### src/rtl/input_conditioner_if.sv
// Pin-side bundle for the input conditioner.
// Raw inputs in; debounced level and edge pulses out.
interface input_conditioner_if #(
    parameter int CHANNELS = 3
);
    logic [CHANNELS-1:0] d;
    logic [CHANNELS-1:0] q;
    logic [CHANNELS-1:0] rise;
    logic [CHANNELS-1:0] fall;

    modport master (
        output d,
        input  q,
        input  rise,
        input  fall
    );

    modport slave (
        input  d,
        output q,
        output rise,
        output fall
    );
endinterface

### src/rtl/input_conditioner.sv
// Per-channel synchroniser plus debounce counter for async pins.
// Emits a registered clean level and one-cycle rise/fall pulses.
module input_conditioner #(
    parameter int CHANNELS        = 3,
    parameter int SYNC_STAGES     = 2,
    parameter int DEBOUNCE_CYCLES = 4
) (
    input logic clk,
    input logic reset,
    input_conditioner_if.slave io
);

    localparam int CNT_W =
        (DEBOUNCE_CYCLES > 1) ? $clog2(DEBOUNCE_CYCLES) : 1;
    localparam logic [CNT_W-1:0] CNT_MAX =
        CNT_W'(DEBOUNCE_CYCLES - 1);

    logic [CHANNELS-1:0] q_v;
    logic [CHANNELS-1:0] rise_v;
    logic [CHANNELS-1:0] fall_v;

    for (genvar c = 0; c < CHANNELS; c++) begin : g_ch
        logic [SYNC_STAGES-1:0] s;
        logic [CNT_W-1:0]       cnt;
        logic                   sync;
        logic                   q_c;
        logic                   rise_c;
        logic                   fall_c;

        assign sync = s[SYNC_STAGES-1];

        always_ff @(posedge clk) begin
            if (reset) begin
                s      <= '0;
                cnt    <= '0;
                q_c    <= 1'b0;
                rise_c <= 1'b0;
                fall_c <= 1'b0;
            end else begin
                s      <= {s[SYNC_STAGES-2:0], io.d[c]};
                rise_c <= 1'b0;
                fall_c <= 1'b0;
                // Any agreement with q restarts the stability window.
                if (sync == q_c) begin
                    cnt <= '0;
                end else if (cnt == CNT_MAX) begin
                    q_c    <= sync;
                    cnt    <= '0;
                    rise_c <= sync;
                    fall_c <= ~sync;
                end else begin
                    cnt <= cnt + 1'b1;
                end
            end
        end

        assign q_v[c]    = q_c;
        assign rise_v[c] = rise_c;
        assign fall_v[c] = fall_c;
    end

    assign io.q    = q_v;
    assign io.rise = rise_v;
    assign io.fall = fall_v;

endmodule

### src/flat_wrapper.sv
// flat-port wrapper written by rule: the top's interface ports become plain ports
module input_conditioner_flat 
#(
    parameter int CHANNELS        = 3,
    parameter int SYNC_STAGES     = 2,
    parameter int DEBOUNCE_CYCLES = 4
)
  (clk, reset, io_d, io_q, io_rise, io_fall);
  input_conditioner_if #(.CHANNELS(CHANNELS)) io_i ();
  input logic clk;
  input logic reset;
  input wire logic [$bits(io_i.d)-1:0] io_d;
  output wire logic [$bits(io_i.q)-1:0] io_q;
  output wire logic [$bits(io_i.rise)-1:0] io_rise;
  output wire logic [$bits(io_i.fall)-1:0] io_fall;
  assign io_i.d = io_d;
  assign io_q = io_i.q;
  assign io_rise = io_i.rise;
  assign io_fall = io_i.fall;
  input_conditioner #(.CHANNELS(CHANNELS), .SYNC_STAGES(SYNC_STAGES), .DEBOUNCE_CYCLES(DEBOUNCE_CYCLES)) u_core (.clk(clk), .reset(reset), .io(io_i));
endmodule
### config.mk
export PLATFORM = asap7
export DESIGN_NAME = input_conditioner_flat
export DESIGN_NICKNAME = d
export VERILOG_FILES = /design/src/rtl/input_conditioner_if.sv /design/src/rtl/input_conditioner.sv /design/src/flat_wrapper.sv
export SDC_FILE = /design/constraint.sdc
export NUM_CORES = 1
export LEC_CHECK = 0
export ABC_AREA = 0
export BUFFER_PORTS_ARGS = -buffer_cell BUFx2_ASAP7_75t_R
export CAP_MARGIN = 20
export CORE_UTILIZATION = 62
export CORNER = BC
export CTS_BUF_LIST = BUFx8_ASAP7_75t_R
export DETAILED_ROUTE_END_ITERATION = 10
export PLACE_DENSITY = 0.91
export SYNTH_ARGS = -nofsm -noshare
export SYNTH_HDL_FRONTEND = slang
export SYNTH_SLANG_ARGS = --single-unit
### constraint.sdc
# times in ps, capacitances in fF
create_clock -name clk -period 187 [get_ports clk]
set_input_delay 18.7 -clock clk [delete_from_list [all_inputs] [get_ports clk]]
set_output_delay 18.7 -clock clk [all_outputs]
set_load 1 [all_outputs]
==> impl_summary.log, run 1 <==
INFO  metric outcome = finished clean
INFO  metric clock.fmax = 7660 MHz
INFO  metric critical_path_required = 168 ps
INFO  metric unrepaired_setup_endpoints_after_global_routing = no
INFO  metric vdd_ir_drop_max = 6640 uV
INFO  metric hold_path_depth = 2
INFO  metric rr_endpoint = u_core.g_ch[0].cnt[1]
INFO  metric grt_first_pass_wirelength = 241 um
INFO  metric worst_pin_slew = 41.9 ps
INFO  metric critPathLaunchType = flop
INFO  metric hold_path.startpoint = reset
INFO  metric total_instance_count_after_detailed_placement = 113
INFO  metric final_hold_viol_count = 0
INFO  metric path_cells = INVx1 -> BUFx2
INFO  metric syn_inst = 81
INFO  metric p_total = 0.317 mW
INFO  metric numPortBuffers = 13
INFO  metric global_route.usage.m3 = 8.07%
INFO  metric yosysUniqueCellTypes = 14
INFO  metric hold_slack = 3.23 ps
INFO  metric worst_r2r_startpoint = u_core.g_ch[0].cnt[0]
INFO  metric clockBufferDepth = 2
INFO  metric grt_max_degree = 13
INFO  metric synthesis.area_per_instance = 0.146 um2
INFO  metric compound_gate_fraction_of_synth_area = 5.93%
INFO  metric areaGrowthSynthToFinish = 13.2%
INFO  metric arrival = 112 ps
INFO  metric place_area = 12.6 um2
INFO  metric dieArea = 40.5 um2
INFO  metric rr_worst_depth = 2
INFO  metric finalNonFillerCells = 120
INFO  metric mostFrequentLayoutCells = 21 x DFFHQNx1, 16 x BUFx2, 12 x INVx1, 12 x AND3x1, 6 x XOR2x2
INFO  metric start_util = 67.4%
INFO  metric post-dp-hpwl = 96.1 um
INFO  metric finalWeightedCongestion = 0.462
INFO  metric finalClockSkew = 1.99 ps
INFO  metric synth.area.top_cells = DFFHQNx1 52%, AND3x1 8.9%, XOR2x2 8.2%
INFO  metric cts-root-buf = BUFx8
INFO  metric pre_cts_ws = 75.2 ps
INFO  metric yosys.area_share.simple = 19.7%
INFO  metric postSynthRegisterBits = 21
INFO  metric row_count = 15
INFO  metric die_height = 6.36 um
INFO  metric cellPowerDensity = 23,700 nW/um2
INFO  metric postRouteWirelength = 136 um
INFO  metric tritoncts = built
INFO  metric final_area = 13.4 um2
INFO  metric slowest_delay = 48 ps
INFO  metric syn-cell-area = 11.8 um2
INFO  metric clk_latency = 35 ps
INFO  metric setup.worst_path.end_class = output port
INFO  metric crit_buf_inv = 2
INFO  metric gr-usage-m4 = 2.45%
INFO  metric die_w = 6.36 um
INFO  metric timing.final.crit_share = 69.8%
INFO  metric top_delay_family_on_crit_path = flip-flops
INFO  metric finalNetCount = 96
INFO  metric grt_overflow = 0
INFO  metric timing.critical_path.slowest_stage_cell = DFFHQNx1
INFO  metric postCtsSetupBuffers = 0
INFO  metric first_global_vias = 591
INFO  metric postRouteAntennaNets = 0
INFO  metric cts_htree_levels = 1
INFO  metric finalMaxSlewViolations = 0
INFO  metric regToRegSetupSlack = 78 ps
INFO  metric slew-limit-headroom = 86.9%
INFO  metric drv_cap = 0
INFO  metric area_used_by_multi_input_combinational_logic = 3.98 um2
INFO  metric final.fill_count = 87
INFO  metric finish.utilization = 76.3%
INFO  metric grt-busiest-layer = M2
INFO  metric grt_util_all_layers = 4.79%
INFO  metric groute.layer.m2.usage = 10.4%
INFO  metric clock-sinks = 21
INFO  metric top_level_ports = 14
INFO  metric detail_route.wl_per_cell = 1.13 um
INFO  metric synth_comb_area_leader = simple AND/OR/NAND/NOR gates
INFO  metric synth_xor_xnor_area_share = 8.16%
INFO  metric finalSetupViolCount = 0
INFO  metric detailedRoute.firstPassIterationCount = 2
INFO  metric layout_commonest_cell = DFFHQNx1
INFO  metric diodes = 0
INFO  metric ys_seq_area_share = 51.9%
INFO  metric criticalPathCategory = reg -> out
INFO  metric crit_fanout = 4
INFO  metric ys.warnings.count = 1
INFO  metric hp_class = in -> reg
INFO  metric power.static_leakage = 7.82 nW
INFO  metric number_of_vias_per_cell = 5.18
INFO  metric synth.largest_area_cell = DFFHQNx1
INFO  metric number_of_vias_in_the_routed_layout = 622
INFO  metric drive_gt1_share = 40.0%
INFO  metric synth.top_cell.area_share = 51.9%
INFO  metric post-route-drc-count = 0
INFO  metric setup_ws = 56.4 ps
INFO  metric synth-adder-area-share = 0%
INFO  metric numCtsBuffers = 3
INFO  metric final_period_minus_worst_setup_slack = 131 ps
INFO  metric layout.area.seq = 6.12 um2
INFO  metric total_negative_setup_slacks = 0 ps
INFO  metric core_area = 17.5 um2
INFO  metric clock_edge_transition_at_the_registers_on_the_reported_setup_and_hold_paths = 13 ps
INFO  metric timing.hold.worst_endpoint = u_core.g_ch[2].s[1]
INFO  metric syn-num-nets = 86
INFO  metric drt_iter0_markers = 19
## cell usage after synthesis
library cell,number
INVx5,1
AND2x2,3
DFFHQNx1,21
BUFx2,9
OAI21x1,3
OR2x2,3
BUFx6f,1
OA211x2,3
NOR2x1,3
AND3x1,12
BUFx12f,1
NOR3x1,3
XOR2x2,6
INVx1,12
## layout make-up
class / instances / area share, %
sequential: 21 / 45.9
multi-input combinational: 36 / 29.8
timing repair buffer: 16 / 8.73
tap: 30 / 6.55
inverter: 13 / 4.69
clock buffer: 3 / 3.93
clock inverter: 1 / 0.437
## layer usage
layer	up-vias	routed length, um
M6	0	0
M3	28	58
M1	260	-
M2	328	60
M7	-	0
M5	0	5
M4	6	11
## power breakdown
| part | switching, mW | internal, mW |
|---|---|---|
| clock | 0.0539 | 0.0745 |
| combinational | 0.00582 | 0.00707 |
| sequential | 0.00295 | 0.172 |
| total | 0.0627 | 0.254 |
## state kept, by name (all words and copies together), names as in the netlist
name                flops
u_core.g_ch.q_c         3
u_core.g_ch.rise_c      3
u_core.g_ch.cnt         6
u_core.g_ch.s           6
u_core.g_ch.fall_c      3
## worst max-delay path by stage
stage | startpoint | end | cells after the start
3_3_place_gp | u_core.g_ch[0].cnt[0] | u_core.g_ch[0].cnt[1] | 2
2_1_floorplan | u_core.g_ch[0].cnt[0] | u_core.g_ch[0].cnt[1] | 2
3_5_place_dp | u_core.g_ch[0].cnt[0] | u_core.g_ch[0].cnt[1] | 2
5_1_grt | u_core.g_ch[2].q_c | io_q[2] | 2
6_report | u_core.g_ch[2].q_c | io_q[2] | 2
4_1_cts | u_core.g_ch[2].q_c | io_q[2] | 2
## worst reg2reg max path, stage delays in order (launching register included)
cell	delay, ps
DFFHQNx1	52
XOR2x2	33
AND3x1	18
## what timing repair did
action / CTS / global route
endpoints found under the hold margin: 3 / 0
hold buffers: 3 / 0
resized for setup: 0 / 0
## kinds of logic (layout without fill, tap and decap cells)
logic type,Yosys count,in the layout
compound gates,6,6
simple gates,24,24
buf+inv,24,33
xor+xnor,6,6
flops,21,21
No activity file was read; power rests on OpenSTA's default activity.
==> run 2: changes to the inputs <==
- CORE_UTILIZATION: 62 -> 52
- PLACE_DENSITY: 0.91 -> 0.82
- clock period: 187 -> 120 ps (I/O delays scaled with it)
==> impl_summary.log, run 2 (synthesis gave the netlist of run 1 again) <==
INFO  metric finalSetupViolCount = 0 (unchanged)
INFO  metric crit_buf_inv = 3 (+1)
INFO  metric cellPowerDensity = 33,900 nW/um2 (+43%)
INFO  metric critPathLaunchType = flop
INFO  metric p_total = 0.492 mW (+55%)
INFO  metric drive_gt1_share = 47.1% (+7.1 points)
INFO  metric cts-root-buf = BUFx8
INFO  metric finalMaxSlewViolations = 0 (unchanged)
INFO  metric grt_overflow = 0 (unchanged)
INFO  metric grt_max_degree = 13 (unchanged)
INFO  metric post-route-drc-count = 0 (unchanged)
INFO  metric detailedRoute.firstPassIterationCount = 2 (unchanged)
INFO  metric timing.final.crit_share = 98.9%
INFO  metric crit_fanout = 3 (-1)
INFO  metric unrepaired_setup_endpoints_after_global_routing = yes
INFO  metric clock.fmax = 8430 MHz
INFO  metric grt_util_all_layers = 4.28% (-0.51 points)
INFO  metric hp_class = in -> reg
INFO  metric final_hold_viol_count = 0 (unchanged)
INFO  metric cts_htree_levels = 1 (unchanged)
INFO  metric place_area = 13.3 um2 (+5.8%)
INFO  metric numPortBuffers = 13 (unchanged)
INFO  metric finalWeightedCongestion = 0.460 (-0.28%)
INFO  metric areaGrowthSynthToFinish = 23.1%
INFO  metric mostFrequentLayoutCells = 21 x DFFHQNx1, 16 x BUFx2, 12 x INVx1, 12 x AND3x1, 12 x BUFx3
INFO  metric slew-limit-headroom = 87.3% (+0.43 points)
INFO  metric layout.area.seq = 6.12 um2 (unchanged)
INFO  metric start_util = 54.7% (-13 points)
INFO  metric clock_edge_transition_at_the_registers_on_the_reported_setup_and_hold_paths = 12 ps (about the same)
INFO  metric groute.layer.m2.usage = 7.65% (-2.7 points)
INFO  metric slowest_delay = 39 ps (-9 ps)
INFO  metric postRouteAntennaNets = 0 (unchanged)
INFO  metric grt-busiest-layer = M3
INFO  metric drv_cap = 0 (unchanged)
INFO  metric number_of_vias_per_cell = 4.61 (-11%)
INFO  metric setup_ws = 1.34 ps (-55.1 ps)
INFO  metric dieArea = 45.7 um2 (+13%)
INFO  metric top_level_ports = 14 (unchanged)
INFO  metric layout_commonest_cell = DFFHQNx1
INFO  metric area_used_by_multi_input_combinational_logic = 3.98 um2 (unchanged)
INFO  metric clockBufferDepth = 2 (unchanged)
INFO  metric post-dp-hpwl = 106 um (+10%)
INFO  metric regToRegSetupSlack = 9 ps (-69 ps)
INFO  metric finalNetCount = 108 (+13%)
INFO  metric pre_cts_ws = 8.20 ps (-67.0 ps)
INFO  metric crit_top_cell = BUFx3
INFO  metric finalClockSkew = 1.36 ps (-0.635 ps)
INFO  metric diodes = 0 (unchanged)
INFO  metric layout_top_registers = u_core.g_ch.cnt: 6 flops, u_core.g_ch.s: 6 flops
INFO  metric outcome = finished clean
INFO  metric drt_iter0_markers = 8 (-11)
INFO  metric timing.critical_path.slowest_stage_cell = DFFHQNx1
INFO  metric vdd_ir_drop_max = 13,300 uV (+100%)
INFO  metric final.fill_count = 96 (+10%)
INFO  metric row_count = 17 (+2)
INFO  metric number_of_vias_in_the_routed_layout = 627 (+0.80%)
INFO  metric gr-usage-m4 = 2.60% (+0.15 points)
INFO  metric total_negative_setup_slacks = 0 ps (unchanged)
INFO  metric path_cells = BUFx3 -> INVx2 -> BUFx3
INFO  metric die_w = 6.76 um (+6.3%)
INFO  metric top_delay_family_on_crit_path = flip-flops
INFO  metric grt_first_pass_wirelength = 234 um (-2.9%)
INFO  metric die_height = 6.76 um (+6.3%)
INFO  metric global_route.usage.m3 = 8.35% (+0.28 points)
INFO  metric critical_path_required = 108 ps (-60 ps)
INFO  metric clock-sinks = 21 (unchanged)
INFO  metric setup.worst_path.end_class = output port
INFO  metric final_period_minus_worst_setup_slack = 119 ps
INFO  metric tritoncts = built
INFO  metric detail_route.wl_per_cell = 0.985 um (-13%)
INFO  metric clk_latency = 34 ps (about the same)
INFO  metric power.static_leakage = 9.59 nW (+23%)
INFO  metric criticalPathCategory = reg -> out
INFO  metric worst_pin_slew = 40.5 ps (-1.38 ps)
INFO  metric numCtsBuffers = 3 (unchanged)
INFO  metric core_area = 21.6 um2 (+23%)
INFO  metric postRouteWirelength = 134 um (-1.5%)
INFO  metric arrival = 107 ps (-5 ps)
INFO  metric final_area = 14.5 um2 (+8.7%)
INFO  metric first_global_vias = 621 (+5.1%)
==> run 2: what timing repair did <==
| item | 4_1_cts | 5_1_grt |
|---|---|---|
| setup buffers | 3 | 3 |
| resized for setup | 2 | 0 |
| hold buffers | 4 | 0 |
| setup endpoints to repair | 3 | 3 |
| hold endpoints to repair | 6 | 0 |
==> run 2: metal layers <==
| metal | routed length, um | vias to the layer above |
|---|---|---|
| M5 | 5 | 0 |
| M3 | 62 | 21 |
| M6 | 0 | 0 |
| M7 | 0 | - |
| M4 | 13 | 8 |
| M2 | 53 | 314 |
| M1 | - | 284 |
==> run 2: power by group <==
group	total (mW)	switching, mW	internal, mW
Sequential	0.272	0.00395	0.269
Clock	0.196	0.0809	0.115
Combinational	0.0228	0.0103	0.0125
==> run 2: layout make-up <==
cell class,instances,area share (%)
sequential,21,42.2
multi-input combinational,36,27.4
timing repair buffer,28,15.3
tap,34,6.83
inverter,13,4.42
clock buffer,3,3.61
clock inverter,1,0.301
==> run 2: stage by stage <==
stage	hold WS (ps)	util (%)	std cells
after floorplan	14.2	-	81
after global placement	25.7	61.6	124
after detailed placement	25.9	61.6	124
after CTS	1.44	66.1	133
after global routing	0.723	67.3	136
final	1.04	67.3	136
==> run 2: worst reg2reg max path, stage by stage, from the launching register on <==
cell	delay (ps)
DFFHQNx1	45
BUFx3	17
XOR2x2	25
AND3x1	19
==> run 2: path summary, 6_finish.rpt <==
kind / from / endpoint / cells past startpoint
setup reg to reg: u_core.g_ch[1].q_c / u_core.g_ch[1].cnt[0] / 3
hold / removal: io_d[1] / u_core.g_ch[1].s[0] / 3
setup / recovery: u_core.g_ch[0].q_c / io_q[0] / 3
hold reg to reg: u_core.g_ch[2].s[0] / u_core.g_ch[2].s[1] / 1
==> run 3: changes to the inputs <==
- CORE_MARGIN: default -> 1
- CORE_UTILIZATION: 52 -> 57
- PLACE_DENSITY: 0.82 -> 0.85
- clock period: 120 -> 118 ps (I/O delays scaled with it)
==> impl_summary.log, run 3 (synthesis gave the netlist of run 1 again) <==
INFO  metric postRouteWirelength = 145 um (+8.2%)
INFO  metric power.switching = 0.0993 mW (+4.4%)
INFO  metric hp_class = in -> reg
INFO  metric detailedRoute.firstPassIterationCount = 2 (unchanged)
INFO  metric grt_overflow = 0 (unchanged)
INFO  metric clock_edge_transition_at_the_registers_on_the_reported_setup_and_hold_paths = 12 ps (about the same)
INFO  metric finalMaxSlewViolations = 0 (unchanged)
INFO  metric share_seq_of_total_power = 55.2% (-0.2 points)
INFO  metric power.static_leakage = 9.10 nW (-5.1%)
INFO  metric mostFrequentLayoutCells = 21 x DFFHQNx1, 17 x BUFx2, 12 x INVx1, 12 x AND3x1, 8 x BUFx3
INFO  metric drive_gt1_share = 45.5% (-1.6 points)
INFO  metric total_instance_count_after_detailed_placement = 120 (-3.2%)
INFO  metric grt_max_degree = 13 (unchanged)
INFO  metric total_negative_setup_slacks = 0 ps (unchanged)
INFO  metric first_global_vias = 644 (+3.7%)
INFO  metric cts-root-buf = BUFx8
INFO  metric cellInternalPower = 0.403 mW (+1.7%)
INFO  metric numCtsBuffers = 3 (unchanged)
INFO  metric number_of_vias_in_the_routed_layout = 643 (+2.6%)
INFO  metric diodes = 0 (unchanged)
INFO  metric post-dp-hpwl = 108 um (+1.5%)
INFO  metric path_cells = INVx1 -> BUFx2
INFO  metric die_height = 6.55 um (-3.2%)
INFO  metric post-route-drc-count = 0 (unchanged)
INFO  metric start_util = 60.9% (+6.2 points)
INFO  metric layout_commonest_cell = DFFHQNx1
INFO  metric route.m4.wl = 14 um (+7.7%)
INFO  metric layout_top_registers = u_core.g_ch.cnt: 6 flops, u_core.g_ch.s: 6 flops
INFO  metric critical_path_required = 106 ps (-2 ps)
INFO  metric top_level_ports = 14 (unchanged)
INFO  metric grt_util_all_layers = 4.96% (+0.68 points)
INFO  metric finalClockSkew = 1.30 ps (-0.0585 ps)
INFO  metric tritoncts = built
INFO  metric top_delay_family_on_crit_path = flip-flops
INFO  metric switching_share = 19.8% (+0.41 points)
INFO  metric finalWeightedCongestion = 0.462 (+0.48%)
INFO  metric unrepaired_setup_endpoints_after_global_routing = no
INFO  metric die_w = 6.55 um (-3.2%)
INFO  metric criticalPathCategory = reg -> out
INFO  metric timing.final.crit_share = 95.9%
INFO  metric detail_route.wl_per_cell = 1.11 um (+12%)
INFO  metric grt_first_pass_wirelength = 258 um (+10%)
INFO  metric dieArea = 42.9 um2 (-6.2%)
INFO  metric clockBufferDepth = 2 (unchanged)
INFO  metric cts.repair.resized = 0 (-2)
INFO  metric vdd_ir_drop_max = 11,100 uV (-16%)
INFO  metric slowest_delay = 41 ps (+2 ps)
INFO  metric setup.worst_path.end_class = output port
INFO  metric outcome = finished clean
INFO  metric arrival = 101 ps (-5 ps)
INFO  metric m3_wirelength = 73 um (+18%)
INFO  metric critPathLaunchType = flop
INFO  metric postRouteAntennaNets = 0 (unchanged)
INFO  metric finalSetupViolCount = 0 (unchanged)
INFO  metric hold_slack = 0.599 ps (-0.443 ps)
INFO  metric number_of_vias_per_cell = 4.91 (+6.5%)
INFO  metric drt-m2-wl = 52 um (-1.9%)
INFO  metric finalNetCount = 105 (-2.8%)
INFO  metric clk_latency = 34 ps (about the same)
INFO  metric slew-limit-headroom = 87.4% (about the same)
INFO  metric crit_buf_inv = 2 (-1)
INFO  metric crit_fanout = 3 (unchanged)
INFO  metric core_area = 19.4 um2 (-10%)
INFO  metric drt_iter0_markers = 8 (unchanged)
INFO  metric cts_htree_levels = 1 (unchanged)
INFO  metric timing.critical_path.slowest_stage_cell = DFFHQNx1
INFO  metric clkPwrFrac = 40.4% (+0.5 points)
INFO  metric worst_pin_slew = 40.3 ps (-0.218 ps)
INFO  metric row_count = 16 (-1)
INFO  metric drv_cap = 0 (unchanged)
INFO  metric final_period_minus_worst_setup_slack = 113 ps
INFO  metric cellPowerDensity = 35,400 nW/um2 (+4.7%)
INFO  metric final_hold_viol_count = 0 (unchanged)
INFO  metric finalNonFillerCells = 131 (-3.7%)
INFO  metric clock.fmax = 8830 MHz
INFO  metric clock-sinks = 21 (unchanged)
INFO  metric numPortBuffers = 13 (unchanged)
INFO  metric power.share.combinational = 4.4% (-0.2 points)
INFO  metric areaGrowthSynthToFinish = 20.3%
run 3: changes by cell type in the layout (fill, tap and decap cells not counted):
cell and delta:
BUFx3 -4, BUFx2 +1
run 3: power by group through the flow:
stage          sequential (mW)  combinational (mW)  clock, mW
6_report                 0.277              0.0222      0.203
5_1_grt                  0.277              0.0231      0.214
2_1_floorplan            0.285              0.0196          0
3_3_place_gp             0.285              0.0190          0
3_5_place_dp             0.285              0.0193          0
4_1_cts                  0.277              0.0222      0.205
run 3: path summary, 6_finish.rpt:
kind / from / end / slack [ps] / depth (start not counted)
max: u_core.g_ch[0].q_c / io_q[0] / 5 / 2
min: io_d[0] / u_core.g_ch[0].s[0] / 0.6 / 3
max reg2reg: u_core.g_ch[0].q_c / u_core.g_ch[0].cnt[0] / 9 / 3
min reg2reg: u_core.g_ch[0].s[0] / u_core.g_ch[0].s[1] / 33 / 1
run 3: metal layers:
layer / GRT usage (%) / part of all wire, % / vias up
M7: 0 / 0 / -
M6: 0 / 0 / 0
M5: 2.97 / 3.4 / 0
M4: 2.20 / 9.7 / 8
M3: 10.0 / 50 / 33
M2: 9.07 / 36 / 324
M1: - / - / 278
run 3: worst min-delay path: cells and delay by family:
family / cells / cell delay, ps
buffers and inverters: 2 / 22
and+or+nand+nor: 1 / 12
run 3: final cells by class:
class	count	area, um2
clock inverters	1	0.0583
clock buffers	3	0.525
well taps	32	0.933
multi-input cells	36	3.98
fillers	88	5.18
repair buffers	25	1.94
inverters	13	0.627
flip-flops and latches	21	6.12
run 3: metrics by stage:
stage               power [mW]  area (um2)  setup WS (ps)  util [%]
floorplan                0.305        11.8           8.32         -
global placement         0.304        13.0           7.50      67.4
detailed placement       0.305        13.0           6.33      67.4
CTS                      0.504        14.1         0.0787      72.8
global route             0.514        14.2          0.593      73.3
finish                   0.503        14.2           4.80      73.3
run 3: timing repair:
item                                   in CTS  in global routing
setup buffers                               5                  1
hold buffers                                4                  0
setup endpoints to repair                   3                  1
endpoints found under the hold margin       6                  0
